[src/rtl/sn_to_bn_counter.sv]
// sn_to_bn_counter
//   Stochastic-to-binary decoder. Counts the ones on each of N_LANE parallel
//   unipolar bit streams over a frame and publishes the per-lane count as a
//   W-bit binary value. A frame opens on the first cycle with i_isgen high.
//   It closes on the first cycle with i_isgen low, or automatically once
//   STREAM_LEN valid bits have been collected. In the automatic case a new
//   frame opens in the same cycle if i_isgen is still high.
//
// Ports
//   i_clk_sn2bn    in   1             clock, rising edge
//   i_rst_n_sn2bn  in   1             asynchronous active-low reset
//   i_isgen        in   1             frame-valid strobe
//   i_sn_bit       in   N_LANE        one stream bit per lane
//   o_x_bn         out  N_LANE x W    recovered value per lane (registered, held)
//   o_valid        out  1             one-cycle pulse when o_x_bn updates
//   o_busy         out  1             high while a frame is being accumulated
module sn_to_bn_counter #(
  parameter int N_LANE     = 4,
  parameter int W          = 4,
  parameter int STREAM_LEN = 16
) (
  input  logic                       i_clk_sn2bn,
  input  logic                       i_rst_n_sn2bn,
  input  logic                       i_isgen,
  input  logic [N_LANE-1:0]          i_sn_bit,
  output logic [N_LANE-1:0][W-1:0]   o_x_bn,
  output logic                       o_valid,
  output logic                       o_busy
);

  // The length counter must be able to hold STREAM_LEN itself.
  localparam int LEN_W = $clog2(STREAM_LEN + 1);
  localparam logic [LEN_W-1:0] LEN_MAX = LEN_W'(STREAM_LEN);
  localparam logic [LEN_W-1:0] LEN_ONE = LEN_W'(1);

  typedef enum logic {
    IDLE = 1'b0,
    ACC  = 1'b1
  } state_t;

  state_t                    r_state;
  state_t                    w_state_next;
  logic [N_LANE-1:0][W-1:0]  r_cnt;
  logic [N_LANE-1:0][W-1:0]  r_x_bn;
  logic [N_LANE-1:0][W-1:0]  w_sat_sum;
  logic [LEN_W-1:0]          r_len;
  logic                      r_valid;
  logic                      w_close;   // publish r_cnt this cycle
  logic                      w_start;   // load first bit of a new frame
  logic                      w_inc;     // accumulate into the open frame

  // Per-lane saturating increment: a full frame of ones must read 2^W-1,
  // not wrap to zero.
  genvar gi;
  generate
    for (gi = 0; gi < N_LANE; gi++) begin : g_lane
      assign w_sat_sum[gi] = (&r_cnt[gi]) ? r_cnt[gi]
                                          : r_cnt[gi] + W'(i_sn_bit[gi]);
    end
  endgenerate

  always_comb begin
    w_state_next = r_state;
    w_close      = 1'b0;
    w_start      = 1'b0;
    w_inc        = 1'b0;
    case (r_state)
      IDLE: begin
        if (i_isgen) begin
          w_start      = 1'b1;
          w_state_next = ACC;
        end
      end
      ACC: begin
        if (!i_isgen) begin
          // Early end: the bit on this cycle is not part of the frame.
          w_close      = 1'b1;
          w_state_next = IDLE;
        end else if (r_len >= LEN_MAX) begin
          // Frame is full: close it and open the next one with this bit.
          w_close      = 1'b1;
          w_start      = 1'b1;
        end else begin
          w_inc        = 1'b1;
        end
      end
      default: w_state_next = IDLE;
    endcase
  end

  always_ff @(posedge i_clk_sn2bn or negedge i_rst_n_sn2bn) begin
    if (!i_rst_n_sn2bn) begin
      r_state <= IDLE;
      r_cnt   <= '0;
      r_len   <= '0;
      r_x_bn  <= '0;
      r_valid <= 1'b0;
    end else begin
      r_state <= w_state_next;
      r_valid <= w_close;
      if (w_close) begin
        r_x_bn <= r_cnt;
      end
      if (w_start) begin
        for (int k = 0; k < N_LANE; k++) begin
          r_cnt[k] <= W'(i_sn_bit[k]);
        end
        r_len <= LEN_ONE;
      end else if (w_inc) begin
        r_cnt <= w_sat_sum;
        r_len <= r_len + LEN_ONE;
      end
    end
  end

  assign o_x_bn  = r_x_bn;
  assign o_valid = r_valid;
  assign o_busy  = (r_state == ACC);

endmodule
[config.mk]
export PLATFORM = ihp-sg13g2
export DESIGN_NAME = sn_to_bn_counter
export DESIGN_NICKNAME = d
export VERILOG_FILES = /design/src/rtl/sn_to_bn_counter.sv
export SDC_FILE = /design/constraint.sdc
export NUM_CORES = 1
export LEC_CHECK = 0
export CAP_MARGIN = 20
export CORE_ASPECT_RATIO = 1.4
export CORE_MARGIN = 25
export CORE_UTILIZATION = 35
export CTS_CLUSTER_SIZE = 4
export DETAILED_ROUTE_END_ITERATION = 7
export DONT_BUFFER_PORTS = 1
export MAX_ROUTING_LAYER = Metal4
export RECOVER_POWER = 50
export SYNTH_ARGS = -nofsm -noshare
export SYNTH_HDL_FRONTEND = slang
export SYNTH_SLANG_ARGS = --single-unit
[constraint.sdc]
create_clock -name i_clk_sn2bn -period 0.8 [get_ports i_clk_sn2bn]
set_input_delay 0.12 -clock i_clk_sn2bn [delete_from_list [all_inputs] [get_ports i_clk_sn2bn]]
set_output_delay 0.12 -clock i_clk_sn2bn [all_outputs]
set_load 0.02 [all_outputs]
==> results of run 1 <==
-- cell type report --
class / count / area (um2) / area share [%]
clock buffer: 9 / 131 / 3.56
clock inverter: 1 / 5.44 / 0.148
inverter: 6 / 34.5 / 0.939
multi-input combinational: 95 / 1160 / 31.5
sequential: 39 / 1920 / 52.2
timing repair buffer: 35 / 426 / 11.6
-- critical path, cell delays in order (launching register included) --
cell	delay, ps
dfrbpq_2	200
buf_2	80
nor2b_2	90
buf_2	110
and4_1	140
a221oi_1	70
-- per-stage QoR --
stage / setup TNS, ps / cells / worst slack, ps / util [%]
after floorplan: 0 / 146 / 6.04 / -
after global placement: -38.7 / 160 / -13.6 / 37.0
after detailed placement: -1060 / 160 / -87.6 / 37.0
after CTS: -492 / 180 / -41.2 / 40.0
after global routing: -1070 / 185 / -70.3 / 42.0
final: -179 / 185 / -23.9 / 42.0
-- placed cells by master (no fill, tap or decap), types with 2 or more instances in the layout --
| master | count |
|---|---|
| dlygate4sd3_1 | 5 |
| and3_1 | 5 |
| nand3_1 | 7 |
| nor2_1 | 11 |
| dfrbpq_1 | 36 |
| buf_1 | 16 |
| dfrbpq_2 | 3 |
| buf_8 | 7 |
| and4_1 | 7 |
| nor2b_1 | 5 |
| nand4_1 | 2 |
| buf_4 | 9 |
| buf_2 | 7 |
| a21o_1 | 3 |
| o21ai_1 | 4 |
| a221oi_1 | 9 |
| nor3_2 | 3 |
| mux2_1 | 17 |
| a21oi_1 | 12 |
| nand2_1 | 3 |
| inv_1 | 6 |
-- kinds of logic (layout without fill, tap and decap cells) --
group / after synthesis / in the layout / share of synthesized area (%)
AOI/OAI and AO/OA: 28 / 28 / 9.90
buffers and inverters: 12 / 51 / 4.41
DFF: 39 / 39 / 60.3
muxes: 17 / 17 / 9.73
and+or+nand+nor: 50 / 50 / 15.7
-- repair_timing --
| action | CTS | global route |
|---|---|---|
| setup buffers | 7 | 4 |
| gates resized for setup | 6 | 17 |
| endpoints found under the setup margin | 32 | 34 |
| pin swaps | 8 | 10 |
| hold endpoints to repair | 8 | 13 |
| gates cloned | 0 | 0 |
| hold buffers | 3 | 2 |
-- state kept, by name, indices dropped and copies added, names as in the netlist --
register  flops
o_valid       1
r_len         5
o_x_bn       16
o_busy        1
r_cnt        16
-- synth_stat cells (2+ instances only) --
master,instances
nand2_1,3
inv_1,5
a21o_1,3
buf_2,4
mux2_1,17
nor2b_1,5
nor4_1,2
a221oi_1,9
and4_1,7
nand3_1,7
nor2_1,11
and3_1,5
o21ai_1,4
nor3_1,4
dfrbpq_1,39
a21oi_1,12
nand4_1,2
-- layer usage --
layer | up-vias | wire, um | GRT usage [%]
Metal1 | 656 | - | -
Metal2 | 579 | 3260 | 11.0
Metal3 | 31 | 2250 | 5.33
Metal4 | 0 | 232 | 0.348
Metal5 | - | 0 | -
-- where the power goes --
part	total [mW]	internal (mW)	switching, mW
Clock	0.831	0.415	0.415
Sequential	3.21	2.98	0.229
Combinational	0.380	0.222	0.159
Total	4.42	3.62	0.802
-- final timing paths --
kind | startpoint | endpoint | slack [ps] | cells past startpoint
worst min register to register | r_cnt[13]$_DFFE_PN0P_ | r_cnt[13]$_DFFE_PN0P_ | 310 | 1
max in group asynchronous | i_rst_n_sn2bn | o_x_bn[6]$_DFFE_PN0P_ | 90 | 1
worst max-delay path | r_len[4]$_DFFE_PN0P_ | r_cnt[12]$_DFFE_PN0P_ | -20 | 5
worst max register to register | r_len[4]$_DFFE_PN0P_ | r_cnt[12]$_DFFE_PN0P_ | -20 | 5
worst min-delay path | i_rst_n_sn2bn | r_len[4]$_DFFE_PN0P_ | -8 | 0
min in group i_clk_sn2bn | i_isgen | r_cnt[1]$_DFFE_PN0P_ | 0 | 1
==> impl_results.md, run 1 <==
* IO Port Bufs at 0
* DR WL/cell at 31.0 um
* # diodes at 0
* Overall Power at 4.42 mW
* CTS root buf: buf_4
* Fin worst setup slack at -23.9 ps
* Fin nets at 193
* Placed inst area at 3240 um2
* CTS tree: built
* Largest area contributor in the netlist: dfrbpq_1
* Drt initial violations at 106
* Die height at 163 um
* Relative slew margins at 86.0%
* Worst Setup End Kind: register
* Syn Nets at 153
* P_leak at 341 nW
* Average cell area after synthesis at 21.7 um2
* Synth top area share at 60.3%
* Failing checks: hold timing, fanout limit, setup timing
* Synth Cell Area at 3170 um2
* Critical path fanouts, max at 4
* Top area cells in the synthesized netlist: dfrbpq_1, mux2_1, a221oi_1
* CTS Buffer Depth at 2
* Tap cells at 0
* FILL cells at 506
* Initial antenna violation count at 0
* Post-route minimum period at 824 ps
* Min Hold Slack at -7.54 ps
* Die area at 21,200 um2
* Max-cap check violation count at 0
* Prevailing post-synth register cell: dfrbpq_1
* Pwr Density at 1200 nW/um2
* Layout area overhead at 15.8%
* Core area at 8730 um2
* Initial core utilization at 36.3%
* Final ANT Viol Nets at 0
* Final hold violations at 18
* Post-synthesis sequential area ratio at 60.3%
* Placed wire-length estimate at 3.93 mm
* DIE WIDTH at 130 um
* Synth warn at 1
* Max-fanout violation count at 1
* Mapped Cells at 146
* Worst clock skew at 4.64 ps
* Fraction of layout cells with a size suffix above 1 at 18.4%
* Slew @ Worst Pin at 350 ps
* Vias per inst at 6.84
* Global-route wire length before repair at 9.12 mm
* Arr. time, crit path at 920 ps
* Sink Count at 39
* Setup violators final at 18
* Seq cells post-synth at 39
* RSZ-0062 raised after global routing: true
* Final instance area at 3670 um2
* H-tree depth at 3
* GRT overflow at 0
* Total track usage at 5.53%
* Residual DRC at 0
* Pre-Repair DR Iteration Count at 4
* Peak Freq at 1210 MHz
* Hold Path Class: in -> async
* Critical Path RT at 890 ps
* # IOs at 25
* Synth unique cells at 24
* Worst-skew pair later-pin latency at 230 ps
* Row count at 29
* Gpl congestion at 0.582
* Detailed Route WL at 5.73 mm
* Fin crit share at 103%
* Critical Path Start Type: register
* Outcome: finished with violations
* Setup CP Type: reg -> reg
* Cts bufs inserted at 9
* Clk slew on worst S/H paths at 40 ps
* Max VDD drop at 6.87 mV
* Largest net degree at the start of global routing at 40
* Pins Over Slew Limit at 0
* Via count at 1,266
* Vias in the first global route at 1,323
Power figures use the tool's default switching activity.
==> run 2: changes to the inputs <==
--- a/config.mk
+++ b/config.mk
@@ -6,6 +6,8 @@
 export NUM_CORES = 1
 export LEC_CHECK = 0
 export CAP_MARGIN = 20
+export CELL_PAD_IN_SITES_DETAIL_PLACEMENT = 1
+export CELL_PAD_IN_SITES_GLOBAL_PLACEMENT = 1
 export CORE_ASPECT_RATIO = 1.4
 export CORE_MARGIN = 25
 export CORE_UTILIZATION = 35
@@ -13,6 +15,7 @@
 export DETAILED_ROUTE_END_ITERATION = 7
 export DONT_BUFFER_PORTS = 1
 export MAX_ROUTING_LAYER = Metal4
+export PLACE_DENSITY_LB_ADDON = 0.1
 export RECOVER_POWER = 50
 export SYNTH_ARGS = -nofsm -noshare
 export SYNTH_HDL_FRONTEND = slang
==> run 2 against run 1 <==
  * The run ends with hold timing, setup timing unresolved
  * Sequential share of layout area increased by 0.89 points
  * Clock skew increased by 3.0 ps
  * Register-to-register slack got worse by 20 ps
  * Highest routed layer unchanged
  * Critical path type unchanged
  * Global-route usage increased by 0.29 points
  * Core utilization decreased by 0.71 points
  * Largest power group unchanged
  * Clock power increased by 3.5%
  * First-iteration DRC count decreased by 52%
==> impl_results.md, run 2 (synthesis gave the netlist of run 1 again) <==
* Outcome: finished with violations (unchanged)
* Failing checks: hold timing, setup timing (was hold timing, fanout limit, setup timing)
* Critical Path Source: r_len[4]$_DFFE_PN0P_ (unchanged)
* GRT overflow at 0 (unchanged)
* Critical Path RT at 910 ps (was 890 ps)
* FILL cells at 573 (was 506)
* Setup TNS at -354 ps (was -179 ps)
* Fin worst setup slack at -43.1 ps (was -23.9 ps)
* Die area at 21,200 um2 (unchanged)
* Worst-skew pair later-pin latency at 230 ps (about the same)
* Sink Count at 39 (unchanged)
* Sequential Area at 1920 um2 (unchanged)
* Layout Cells excl Fill at 180 (was 185)
* Clk slew on worst S/H paths at 40 ps (about the same)
* Reg-to-Reg Start: r_len[4]$_DFFE_PN0P_ (unchanged)
* Cts bufs inserted at 9 (unchanged)
* DR WL/cell at 33.6 um (was 31.0 um)
* Pwr Density at 1220 nW/um2 (was 1200 nW/um2)
* Pre-Repair DR Iteration Count at 4 (unchanged)
* Critical path fanouts, max at 8 (was 4)
* CTS tree: built (unchanged)
* Fraction of layout cells with a size suffix above 1 at 16.7% (was 18.4%)
* R2R cell count at 4 (was 5)
* IO Port Bufs at 0 (unchanged)
* Initial antenna violation count at 0 (unchanged)
* Total track usage at 5.82% (was 5.53%)
* Worst clock skew at 7.60 ps (was 4.64 ps)
* Largest net degree at the start of global routing at 40 (unchanged)
* # IOs at 25 (unchanged)
* Vias in the first global route at 1,328 (was 1,323)
* Setup violators final at 13 (was 18)
* Max-cap check violation count at 0 (unchanged)
* Max VDD drop at 4.86 mV (was 6.87 mV)
* Row count at 29 (unchanged)
* Vias per inst at 6.89 (was 6.84)
* Post-layout util at 41.3% (was 42.0%)
* H-tree depth at 3 (unchanged)
* Fin nets at 188 (was 193)
* Commonest non-fill, non-tap cells in the layout: dfrbpq_1, buf_1, mux2_1 (was dfrbpq_1, mux2_1, buf_1)
* Worst Setup End Kind: register (unchanged)
* # diodes at 0 (unchanged)
* Layout area overhead at 13.9% (was 15.8%)
* R2R setup slack at -40 ps (was -20 ps)
* Slew @ Worst Pin at 181 ps (was 350 ps)
* Fin crit share at 105% (was 103%)
* RSZ-0062 raised after global routing: true (unchanged)
* Hold Path Class: in -> async (unchanged)
* Detailed Route WL at 6.06 mm (was 5.73 mm)
* Placed cells at 160 (unchanged)
* Global-route wire length before repair at 9.55 mm (was 9.12 mm)
* P_leak at 326 nW (was 341 nW)
* Multi-input gate area at 1160 um2 (about the same)
* Commonest non-fill, non-tap cell in the layout: dfrbpq_1 (unchanged)
* Core area at 8730 um2 (unchanged)
* Post-route minimum period at 843 ps (was 824 ps)
* CTS Hold Bufs at 2 (was 3)
* Drt initial violations at 51 (was 106)
* Residual DRC at 0 (unchanged)
* Final instance area at 3610 um2 (was 3670 um2)
* Relative slew margins at 92.8% (was 86.0%)
* Die height at 163 um (unchanged)
* Final ANT Viol Nets at 0 (unchanged)
* CTS root buf: buf_4 (unchanged)
* Gpl congestion at 0.585 (was 0.582)
* Arr. time, crit path at 950 ps (was 920 ps)
* Setup CP Type: reg -> reg (unchanged)
* Max-fanout violation count at 0 (was 1)
* DIE WIDTH at 130 um (unchanged)
* Final hold violations at 23 (was 18)
* Min Hold Slack at -7.16 ps (was -7.54 ps)
* Via count at 1,241 (was 1,266)
* Initial core utilization at 36.3% (unchanged)
* Reg2reg end: o_x_bn[2]$_DFFE_PN0P_ (was r_cnt[12]$_DFFE_PN0P_)
* Placed inst area at 3280 um2 (was 3240 um2)
* CTS Buffer Depth at 2 (unchanged)
* Dpl ws at -73.8 ps (was -87.6 ps)
* Tap cells at 0 (unchanged)
* Critical Path Start Type: register (unchanged)
* Peak Freq at 1190 MHz (was 1210 MHz)
* Placed wire-length estimate at 4.07 mm (was 3.93 mm)
* Pins Over Slew Limit at 0 (unchanged)
[run 2: cell count changes in the layout (fill, tap and decap cells not counted)]
| cell | before | now |
|---|---|---|
| dlygate4sd3_1 | 5 | 2 |
| buf_4 | 9 | 10 |
| a21oi_1 | 12 | 11 |
| nor3_1 | 1 | 3 |
| nor2_1 | 11 | 9 |
| buf_2 | 7 | 2 |
| buf_8 | 7 | 5 |
| nor3_2 | 3 | 1 |
| nor2_2 | 1 | 3 |
| buf_1 | 16 | 19 |
| buf_16 | 0 | 1 |
| a21oi_2 | 0 | 1 |
[run 2: area by class of cell]
cell class                 instances  area share [%]
sequential                        39            53.1
multi-input combinational         95            32.0
timing repair buffer              30            10.2
clock buffer                       9            3.62
inverter                           6           0.955
clock inverter                     1           0.151
[run 2: critical path: stages (launching register included)]
cell and delay [ps]:
dfrbpq_2 200, o21ai_1 150, buf_8 140, buf_16 80, mux2_1 150
[run 2: what timing repair did]
| action | 4_1_cts | 5_1_grt |
|---|---|---|
| resized for setup | 6 | 8 |
| pin swaps | 5 | 7 |
| endpoints found under the setup margin | 20 | 35 |
| endpoints found under the hold margin | 7 | 17 |
| setup buffers | 2 | 6 |
[run 2: stage by stage]
step           power, mW  hold WS (ps)
2_1_floorplan       3.43           152
6_report            4.42         -7.16
5_1_grt             4.61         -17.6
4_1_cts             4.44          5.66
3_3_place_gp        3.54           168
3_5_place_dp        3.56           175
[run 2: worst max path at each step]
stage,cells past startpoint,end
2_1_floorplan,3,r_cnt[0]$_DFFE_PN0P_
3_3_place_gp,4,o_x_bn[15]$_DFFE_PN0P_
3_5_place_dp,4,o_x_bn[2]$_DFFE_PN0P_
4_1_cts,4,o_x_bn[2]$_DFFE_PN0P_
5_1_grt,4,o_x_bn[1]$_DFFE_PN0P_
6_report,4,o_x_bn[2]$_DFFE_PN0P_
[run 2: per-layer routing]
metal / GRT usage, % / share of wire, % / wire length (um) / vias up
Metal2: 11.2 / 56 / 3390 / 587
Metal5: - / 0 / 0 / -
Metal4: 0 / 2.4 / 145 / 0
Metal1: - / - / - / 639
Metal3: 6.12 / 42 / 2520 / 15
[run 2: power breakdown]
group	internal, mW	switching [mW]	total, mW
Sequential	2.98	0.213	3.19
Combinational	0.213	0.152	0.364
Clock	0.416	0.444	0.860
